<file path="src/rtl/mult_div_unit.sv">
// mult_div_unit: iterative multiply/divide unit holding the architectural HI/LO
// registers. It does shift-add multiplication and restoring division on operand
// magnitudes, one bit per cycle, and applies the MIPS sign rules in a final cycle.
module mult_div_unit #(
    parameter int DATA_WIDTH = 32
) (
    input  logic                  i_CLK,
    input  logic                  i_RST,
    input  logic                  i_Start,
    input  logic [1:0]            i_Op,
    input  logic [DATA_WIDTH-1:0] i_SrcA,
    input  logic [DATA_WIDTH-1:0] i_SrcB,
    input  logic                  i_WriteHi,
    input  logic                  i_WriteLo,
    input  logic [DATA_WIDTH-1:0] i_WriteData,
    output logic [DATA_WIDTH-1:0] o_HI,
    output logic [DATA_WIDTH-1:0] o_LO,
    output logic                  o_Busy,
    output logic                  o_Done
);

    localparam int CW = $clog2(DATA_WIDTH);

    typedef enum logic [1:0] {
        S_IDLE = 2'd0,
        S_RUN  = 2'd1,
        S_FIN  = 2'd2
    } state_t;

    state_t                  r_State;
    state_t                  w_NextState;
    logic [CW-1:0]           r_Count;
    logic                    r_IsDiv;
    logic                    r_SignA;
    logic                    r_SignB;
    logic [DATA_WIDTH-1:0]   r_A;
    logic [DATA_WIDTH-1:0]   r_B;
    logic [DATA_WIDTH-1:0]   r_RawA;
    logic [2*DATA_WIDTH-1:0] r_Acc;
    logic [DATA_WIDTH-1:0]   r_Rem;
    logic [DATA_WIDTH-1:0]   r_Quot;
    logic [DATA_WIDTH-1:0]   r_HI;
    logic [DATA_WIDTH-1:0]   r_LO;

    logic                    w_Signed;
    logic [DATA_WIDTH-1:0]   w_OpA;
    logic [DATA_WIDTH-1:0]   w_OpB;
    logic [DATA_WIDTH:0]     w_MulSum;
    logic [DATA_WIDTH:0]     w_DivShift;
    logic [DATA_WIDTH:0]     w_DivDiff;
    logic                    w_DivGe;
    logic [2*DATA_WIDTH-1:0] w_ProdNeg;
    logic [DATA_WIDTH-1:0]   w_ResHi;
    logic [DATA_WIDTH-1:0]   w_ResLo;

    // Operand preparation: signed ops iterate on magnitudes (0x80..0 maps to itself).
    assign w_Signed = ~i_Op[0];
    assign w_OpA    = (w_Signed && i_SrcA[DATA_WIDTH-1]) ? ('0 - i_SrcA) : i_SrcA;
    assign w_OpB    = (w_Signed && i_SrcB[DATA_WIDTH-1]) ? ('0 - i_SrcB) : i_SrcB;

    // One shift-add step: add the multiplicand when the current multiplier bit is set.
    assign w_MulSum = {1'b0, r_Acc[2*DATA_WIDTH-1:DATA_WIDTH]}
                    + (r_Acc[0] ? {1'b0, r_A} : '0);

    // One restoring-division step: the remainder is always below the divisor, so
    // the top bit of the trial difference is a clean borrow flag.
    assign w_DivShift = {r_Rem, r_Quot[DATA_WIDTH-1]};
    assign w_DivDiff  = w_DivShift - {1'b0, r_B};
    assign w_DivGe    = ~w_DivDiff[DATA_WIDTH];

    assign w_ProdNeg = '0 - r_Acc;

    // State register.
    always_ff @(posedge i_CLK) begin
        if (i_RST) begin
            r_State <= S_IDLE;
        end else begin
            r_State <= w_NextState;
        end
    end

    // Next-state logic: start is only honoured in IDLE, RUN lasts DATA_WIDTH cycles.
    always_comb begin
        w_NextState = r_State;
        case (r_State)
            S_IDLE:  if (i_Start) w_NextState = S_RUN;
            S_RUN:   if (r_Count == '0) w_NextState = S_FIN;
            S_FIN:   w_NextState = S_IDLE;
            default: w_NextState = S_IDLE;
        endcase
    end

    // Sign fix and divide-by-zero result, evaluated from the finished datapath.
    always_comb begin
        w_ResHi = r_Acc[2*DATA_WIDTH-1:DATA_WIDTH];
        w_ResLo = r_Acc[DATA_WIDTH-1:0];
        if (!r_IsDiv) begin
            if (r_SignA ^ r_SignB) begin
                w_ResHi = w_ProdNeg[2*DATA_WIDTH-1:DATA_WIDTH];
                w_ResLo = w_ProdNeg[DATA_WIDTH-1:0];
            end
        end else if (r_B == '0) begin
            w_ResHi = r_RawA;
            w_ResLo = '1;
        end else begin
            w_ResLo = (r_SignA ^ r_SignB) ? ('0 - r_Quot) : r_Quot;
            w_ResHi = r_SignA ? ('0 - r_Rem) : r_Rem;
        end
    end

    // Datapath: launch capture, per-cycle iteration, result writeback and MTHI/MTLO.
    always_ff @(posedge i_CLK) begin
        if (i_RST) begin
            r_Count <= '0;
            r_IsDiv <= 1'b0;
            r_SignA <= 1'b0;
            r_SignB <= 1'b0;
            r_A     <= '0;
            r_B     <= '0;
            r_RawA  <= '0;
            r_Acc   <= '0;
            r_Rem   <= '0;
            r_Quot  <= '0;
            r_HI    <= '0;
            r_LO    <= '0;
        end else begin
            case (r_State)
                S_IDLE: begin
                    if (i_Start) begin
                        r_IsDiv <= i_Op[1];
                        r_SignA <= w_Signed & i_SrcA[DATA_WIDTH-1];
                        r_SignB <= w_Signed & i_SrcB[DATA_WIDTH-1];
                        r_A     <= w_OpA;
                        r_B     <= w_OpB;
                        r_RawA  <= i_SrcA;
                        r_Acc   <= {{DATA_WIDTH{1'b0}}, w_OpB};
                        r_Rem   <= '0;
                        r_Quot  <= w_OpA;
                        r_Count <= CW'(DATA_WIDTH - 1);
                    end else begin
                        if (i_WriteHi) r_HI <= i_WriteData;
                        if (i_WriteLo) r_LO <= i_WriteData;
                    end
                end
                S_RUN: begin
                    if (r_IsDiv) begin
                        r_Rem  <= w_DivGe ? w_DivDiff[DATA_WIDTH-1:0]
                                          : w_DivShift[DATA_WIDTH-1:0];
                        r_Quot <= {r_Quot[DATA_WIDTH-2:0], w_DivGe};
                    end else begin
                        r_Acc <= {w_MulSum, r_Acc[DATA_WIDTH-1:1]};
                    end
                    if (r_Count != '0) r_Count <= r_Count - 1'b1;
                end
                S_FIN: begin
                    r_HI <= w_ResHi;
                    r_LO <= w_ResLo;
                end
                default: ;
            endcase
        end
    end

    assign o_HI   = r_HI;
    assign o_LO   = r_LO;
    assign o_Busy = (r_State != S_IDLE);
    assign o_Done = (r_State == S_FIN);

endmodule
</file>
<file path="config.mk">
export PLATFORM = asap7
export DESIGN_NAME = mult_div_unit
export DESIGN_NICKNAME = d
export VERILOG_FILES = /design/src/rtl/mult_div_unit.sv
export SDC_FILE = /design/constraint.sdc
export NUM_CORES = 1
export LEC_CHECK = 0
export CAP_MARGIN = 20
export CORE_MARGIN = 1.5
export CORE_UTILIZATION = 58
export CORNER = BC
export DETAILED_ROUTE_END_ITERATION = 7
export DONT_BUFFER_PORTS = 1
export PLACE_DENSITY = 0.87
export SYNTH_ARGS = -nofsm -noshare
export SYNTH_HDL_FRONTEND = slang
export SYNTH_SLANG_ARGS = --single-unit
</file>
<file path="constraint.sdc">
# times in ps, capacitances in fF
create_clock -name i_CLK -period 500 [get_ports i_CLK]
set_input_delay 25 -clock i_CLK [delete_from_list [all_inputs] [get_ports i_CLK]]
set_output_delay 25 -clock i_CLK [all_outputs]
set_load 2 [all_outputs]
</file>
==> impl_metrics.py, run 1 <==
metrics = {
    "cells_and_area": {
        "drive_above_1_share_pct": 42.6,
        "layout-area-overhead-vs-synth_pct": 5.62,
        "layout.nets": 3075,
        "fillers": 2637,
        "diodes": 0,
    },
    "clocking": {
        "clockRootBuffer": "BUFx8",
        "cts_sinks": 297,
        "cts_setup_buffers": 0,
        "path_clk_slew_ps": 18,
        "cts_tree": "built",
        "insertion_delay_ps": 71,
        "numCtsBuffers": 17,
        "clk_path_buf_depth": 3,
        "cts.htree.levels": 1,
    },
    "yosys": {
        "ys_ff_latch": 297,
        "synthTopCellsByArea": "DFFHQNx1 (25%), XNOR2x2 (12%), AO21x1 (7.3%)",
        "synthArstFlopShare_pct": 0,
        "netlist_area_um2": 347,
        "syn_inst": 2867,
        "synth_area_per_cell_um2": 0.121,
        "synth_area_leader_cell": "DFFHQNx1",
        "netlist-cell-type-count": 40,
        "synth_top_area_share_pct": 24.9,
        "yosys_warnings": 1,
        "ys_seq_area_share_pct": 24.9,
        "syn_nets": 2972,
        "ys.flop_type": "DFFHQNx1",
    },
    "drt": {
        "drc": 0,
        "dr.pass1.iters": 7,
        "wl_m3_mm": 4.89,
        "wirelength_mm": 10.4,
        "route.vias.total": 29400,
        "ant_nets": 0,
        "vias_per_cell": 9.29,
        "drt_iter0_markers": 1171,
        "drt-m2-wl_mm": 2.94,
        "wl_per_cell_um": 3.28,
        "dr_wl_m4_mm": 2.06,
    },
    "timing": {
        "finClkSkew_ps": 7.21,
        "rsz0062_at_grt": "false",
        "drv_slew": 0,
        "fin_crit_sh_pct": 78.8,
        "fin_tns_setup_ps": 0,
        "slew_headroom_pct": 27.1,
        "tightest_slew_ps": 233,
        "finalHoldViolCount": 0,
        "max_freq_mhz": 2540,
        "setup-violations-final": 0,
        "layout_min_cycle_time_ps": 394,
        "hold_ws_ps": 0.984,
    },
    "die": {
        "start_util_pct": 58.5,
        "die_h_um": 27.5,
        "pin_count": 169,
        "fp.dieArea_um2": 755,
        "die_w_um": 27.5,
        "core_area_um2": 594,
        "num_rows": 90,
    },
    "grt": {
        "grt_overflow": 0,
        "grt_use_total_pct": 15.7,
        "grt_pass1_vias": 25600,
        "grt_pass1_wl_mm": 15.1,
        "grt_max_degree": 108,
    },
    "worst_setup_path": {
        "critPathRequiredTime_ps": 559,
        "cp-end-kind": "register",
        "start_kind": "register",
        "arrival_ps": 453,
        "critPathKind": "reg -> reg",
        "rrSetupSlack_ps": 106,
        "crit_fanout": 45,
    },
    "placed_design": {
        "io_buffers": 0,
        "dpl.hpwl_mm": 7.37,
        "gp_congestion": 0.632,
    },
    "status": {
        "status": "completed",
    },
    "pwr": {
        "peakVddDrop_uv": 4040,
        "p_per_area_nw_per_um2": 7960,
        "p_leak_nw": 256,
    },
    "worst_hold_path": {
        "hold_class": "in -> reg",
    },
    "job": {
        "cap_violations": 0,
    },
}
[path summary, 6_finish.rpt]
kind | end | startpoint | cells after the start
setup / recovery | r_Rem[2]$_SDFFE_PP0P_ | r_B[0]$_SDFFE_PP0P_ | 13
hold / removal | r_RawA[1]$_SDFFE_PP0P_ | i_SrcA[1] | 4
setup reg to reg | r_Rem[2]$_SDFFE_PP0P_ | r_B[0]$_SDFFE_PP0P_ | 13
hold reg to reg | o_LO[4]$_SDFFE_PP0P_ | o_LO[4]$_SDFFE_PP0P_ | 1
[cells in the mapped netlist (17+ instances only)]
| library cell | count |
|---|---|
| AND2x2 | 185 |
| AND3x1 | 141 |
| AND4x1 | 53 |
| AND5x1 | 17 |
| AO21x1 | 288 |
| AO221x1 | 94 |
| AO32x1 | 46 |
| AOI211x1 | 28 |
| AOI21x1 | 52 |
| BUFx2 | 234 |
| DFFHQNx1 | 297 |
| INVx1 | 223 |
| MAJx2 | 34 |
| NAND2x1 | 159 |
| NOR2x1 | 110 |
| OA211x2 | 166 |
| OA21x2 | 137 |
| OAI21x1 | 39 |
| OAI22x1 | 18 |
| OR2x2 | 74 |
| OR3x1 | 93 |
| OR4x1 | 23 |
| XNOR2x2 | 259 |
| XOR2x2 | 41 |
[worst max-delay path: stages (launching register included)]
cell and delay, ps:
DFFHQNx1 41, INVx1 18, AND2x2 20, FAx1 18, AO21x1 23, AO221x1 23
NAND2x1 18, AND4x1 27, AOI21x1 15, AO21x1 27, AO211x2 65, AND2x2 37
XNOR2x2 20, AO32x1 17
[final cells by class]
type                       count  area, um^2  area share (%)
tap                          180        5.25            1.43
timing repair buffer         320        24.4            6.65
clock buffer                  24        6.18            1.68
sequential                   297        86.6            23.6
multi-input combinational   2111         234            63.8
inverter                     223        9.77            2.66
clock inverter                 6       0.787           0.215
[kinds of logic (layout without fill, tap and decap cells)]
logic type,count (synthesis),in the layout,share of synthesized area [%]
adder cells (fa/ha/maj),36,36,1.40
AO/OA/AOI/OAI,905,905,29.4
buffers and inverters,459,573,7.77
XOR/XNOR,302,302,13.9
AND/OR/NAND/NOR,868,868,22.5
flip-flops,297,297,24.9
[routing by layer]
| metal | vias to the layer above | track usage, % | share of wire [%] |
|---|---|---|---|
| M6 | 2 | 0.527 | 0.47 |
| M1 | 10300 | - | - |
| M7 | - | 0.0663 | 0.039 |
| M3 | 3307 | 31.5 | 47 |
| M2 | 15400 | 33.4 | 28 |
| M4 | 339 | 7.23 | 20 |
| M5 | 20 | 4.00 | 4.1 |
[flip-flops by register name, summed over array words and instances (netlist names), 31 cells and up]
register	count
r_Quot	32
o_LO	32
o_HI	32
r_A	32
r_B	32
r_RawA	31
r_Rem	32
r_Acc	64
[layout by cell type, fill, tap and decap left out, drive strengths merged, types with 7 or more instances in the layout]
cell type / netlist / routed
OAI22: 18 / 18
OA21: 137 / 137
OA211: 166 / 166
BUF: 236 / 344
NAND2: 159 / 159
INV: 223 / 228
DFFHQN: 297 / 297
AND4: 53 / 53
AOI21: 52 / 52
OR3: 93 / 93
AO22: 7 / 7
MAJ: 34 / 34
AND2: 185 / 185
AOI211: 28 / 28
OR4: 23 / 23
NOR2: 111 / 111
AO221: 94 / 94
OAI21: 39 / 39
AND5: 17 / 17
AND3: 141 / 141
XNOR2: 261 / 261
OA31: 7 / 7
XOR2: 41 / 41
AO32: 46 / 46
OR2: 74 / 74
AOI22: 7 / 7
AO21: 288 / 288
[report_power, final]
| part | switching [mW] | internal, mW | total [mW] |
|---|---|---|---|
| Clock | 0.347 | 0.352 | 0.699 |
| Combinational | 0.525 | 0.573 | 1.10 |
| Sequential | 0.113 | 1.01 | 1.12 |
[through the flow]
step	utilization [%]	instances	power [mW]	area, um^2	setup slack, ps
global route	61.7	3161	2.96	367	99.8
CTS	61.6	3156	2.88	366	116
finish	61.7	3161	2.92	367	106
floorplan	-	2867	2.04	347	1.19
detailed placement	56.9	2838	2.14	338	114
global placement	56.9	2837	2.12	338	118
[what timing repair did]
item | CTS | global route
setup endpoints to repair | 0 | 0
hold buffers | 288 | 4
endpoints found under the hold margin | 246 | 16
Note: power is estimated with default switching activity, not from simulation.
==> run 2, diff against run 1 <==
==> constraint.sdc (replaced) <==
# times in ps, capacitances in fF
create_clock -name i_CLK -period 330 [get_ports i_CLK]
set_input_delay 16.5 -clock i_CLK [delete_from_list [all_inputs] [get_ports i_CLK]]
set_output_delay 16.5 -clock i_CLK [all_outputs]
set_load 2 [all_outputs]
==> impl_metrics.py, run 2 (synthesis results as in run 1) <==
metrics = {
    "clocking": {
        "path_clk_slew_ps": 14,
        "cts_tree": "built",
        "insertion_delay_ps": 72,
        "cts_sinks": 297,
        "numCtsBuffers": 17,
        "clockRootBuffer": "BUFx8",
        "cts.htree.levels": 1,
        "clk_path_buf_depth": 3,
    },
    "worst_setup_path": {
        "path_cells": "BUFx12f > BUFx12f > BUFx6f > NOR2x1 > XNOR2x2 > AND2x2 > AO21x1 > AO21x1 > AO32x1 > AO21x1 > XOR2x2 > OA21x2 > NOR2x1",
        "crit_fanout": 34,
        "cpPeakStageDelay_ps": 48,
        "cp_common_cell": "AO21x1",
        "arrival_ps": 383,
        "start_kind": "register",
        "r2r_cells": 13,
        "crit_slowest_cell": "DFFHQNx2",
        "cp-end-kind": "register",
        "critPathKind": "reg -> reg",
        "critPathRequiredTime_ps": 382,
    },
    "timing": {
        "slew_headroom_pct": 18.8,
        "finalHoldViolCount": 0,
        "drv_slew": 0,
        "hold_ws_ps": 1.11,
        "worst_slack_ps": -0.851,
        "rsz0062_at_grt": "true",
        "finClkSkew_ps": 9.07,
        "setup-violations-final": 2,
        "max_freq_mhz": 3020,
        "fin_crit_sh_pct": 100,
        "layout_min_cycle_time_ps": 331,
        "tightest_slew_ps": 260,
    },
    "die": {
        "die_h_um": 27.5,
        "fp.dieArea_um2": 755,
        "num_rows": 90,
        "core_area_um2": 594,
        "start_util_pct": 58.5,
        "pin_count": 169,
        "die_w_um": 27.5,
    },
    "drt": {
        "dr.pass1.iters": 6,
        "route.vias.total": 30500,
        "drt_iter0_markers": 1043,
        "ant_nets": 0,
        "wl_per_cell_um": 3.22,
        "wirelength_mm": 10.8,
        "vias_per_cell": 9.09,
        "drc": 0,
    },
    "placed_design": {
        "dpl.hpwl_mm": 7.58,
        "place_inst": 2945,
        "io_buffers": 0,
        "gp_congestion": 0.643,
        "postPlaceCellArea_um2": 348,
    },
    "cells_and_area": {
        "drive_above_1_share_pct": 46.3,
        "final_common_cell": "BUFx2",
        "max_flop_register": "r_Acc",
        "layout-area-overhead-vs-synth_pct": 10.6,
        "instances_no_fill": 3353,
        "layout.nets": 3269,
        "finalInstanceArea_um2": 384,
        "diodes": 0,
        "final_cell_mix": "BUFx2 (366), DFFHQNx1 (296), AO21x1 (288)",
        "largest_reg_flops": 64,
    },
    "status": {
        "violations": "negative setup slack",
        "status": "complete, but fails checks",
    },
    "grt": {
        "grt_use_total_pct": 16.2,
        "grt_pass1_wl_mm": 15.5,
        "grt_pass1_vias": 26200,
        "grt_overflow": 0,
        "grt_max_degree": 121,
    },
    "pwr": {
        "peakVddDrop_uv": 5460,
        "p_per_area_nw_per_um2": 11800,
        "p_leak_nw": 276,
    },
    "worst_hold_path": {
        "min_path_cells": 4,
        "hold_class": "in -> reg",
    },
    "job": {
        "cap_violations": 0,
    },
}
## run 2: changes by cell type in the layout (fill, tap and decap cells not counted), sizes merged
cell  before  now
BUF      344  538
INV      228  226
## run 2: worst paths after layout
check | from | to | slack, ps
hold / removal | i_SrcA[4] | r_A[5]$_SDFFE_PP0P_ | 1
setup reg to reg | r_Acc[0]$_SDFFE_PP0P_ | r_Acc[62]$_SDFFE_PP0P_ | -0.9
setup / recovery | r_Acc[0]$_SDFFE_PP0P_ | r_Acc[62]$_SDFFE_PP0P_ | -0.9
hold reg to reg | r_Count[4]$_SDFFE_PP0P_ | r_State[1]$_SDFFE_PP0P_ | 43
## run 2: stage by stage
stage / worst slack, ps / total power [mW] / utilization, % / TNS (ps)
floorplan: -82.4 / 3.11 / - / -648
global placement: 0.582 / 3.26 / 58.6 / 0
detailed placement: -3.50 / 3.28 / 58.6 / -3.50
CTS: 0.121 / 4.45 / 64.3 / 0
global route: -3.76 / 4.59 / 64.6 / -11.6
finish: -0.851 / 4.53 / 64.6 / -1.02
## run 2: worst max-delay path, delay by kind of cell (launching register included)
family | cells | cell delay (ps)
AO/OA/AOI/OAI | 5 | 90
XOR/XNOR | 2 | 50
buffers and inverters | 3 | 61
flip-flops | 1 | 48
AND/OR/NAND/NOR | 3 | 44
## run 2: what timing repair did
item,4_1_cts,5_1_grt
hold endpoints to repair,253,0
endpoints found under the setup margin,0,31
hold buffers,365,0
setup buffers,0,13
## run 2: routing by layer
metal / vias to the layer above / wire, um / GRT usage [%]
M5: 14 / 532 / 4.71
M2: 15800 / 2970 / 34.2
M7: - / 0 / 0
M3: 3594 / 5150 / 33.0
M1: 10700 / - / -
M4: 386 / 2140 / 7.21
M6: 0 / 8 / 0
## run 2: area by class of cell
type / count / area (um^2)
clock buffer: 24 / 6.30
sequential: 297 / 86.6
tap: 180 / 5.25
fill: 2468 / 210
multi-input combinational: 2111 / 234
timing repair buffer: 514 / 41.2
inverter: 223 / 9.81
clock inverter: 4 / 0.700
## run 2: power breakdown
part | switching [mW] | total, mW | internal, mW
Combinational | 0.854 | 1.79 | 0.940
Clock | 0.522 | 1.07 | 0.545
Sequential | 0.142 | 1.67 | 1.53
Total | 1.52 | 4.53 | 3.02
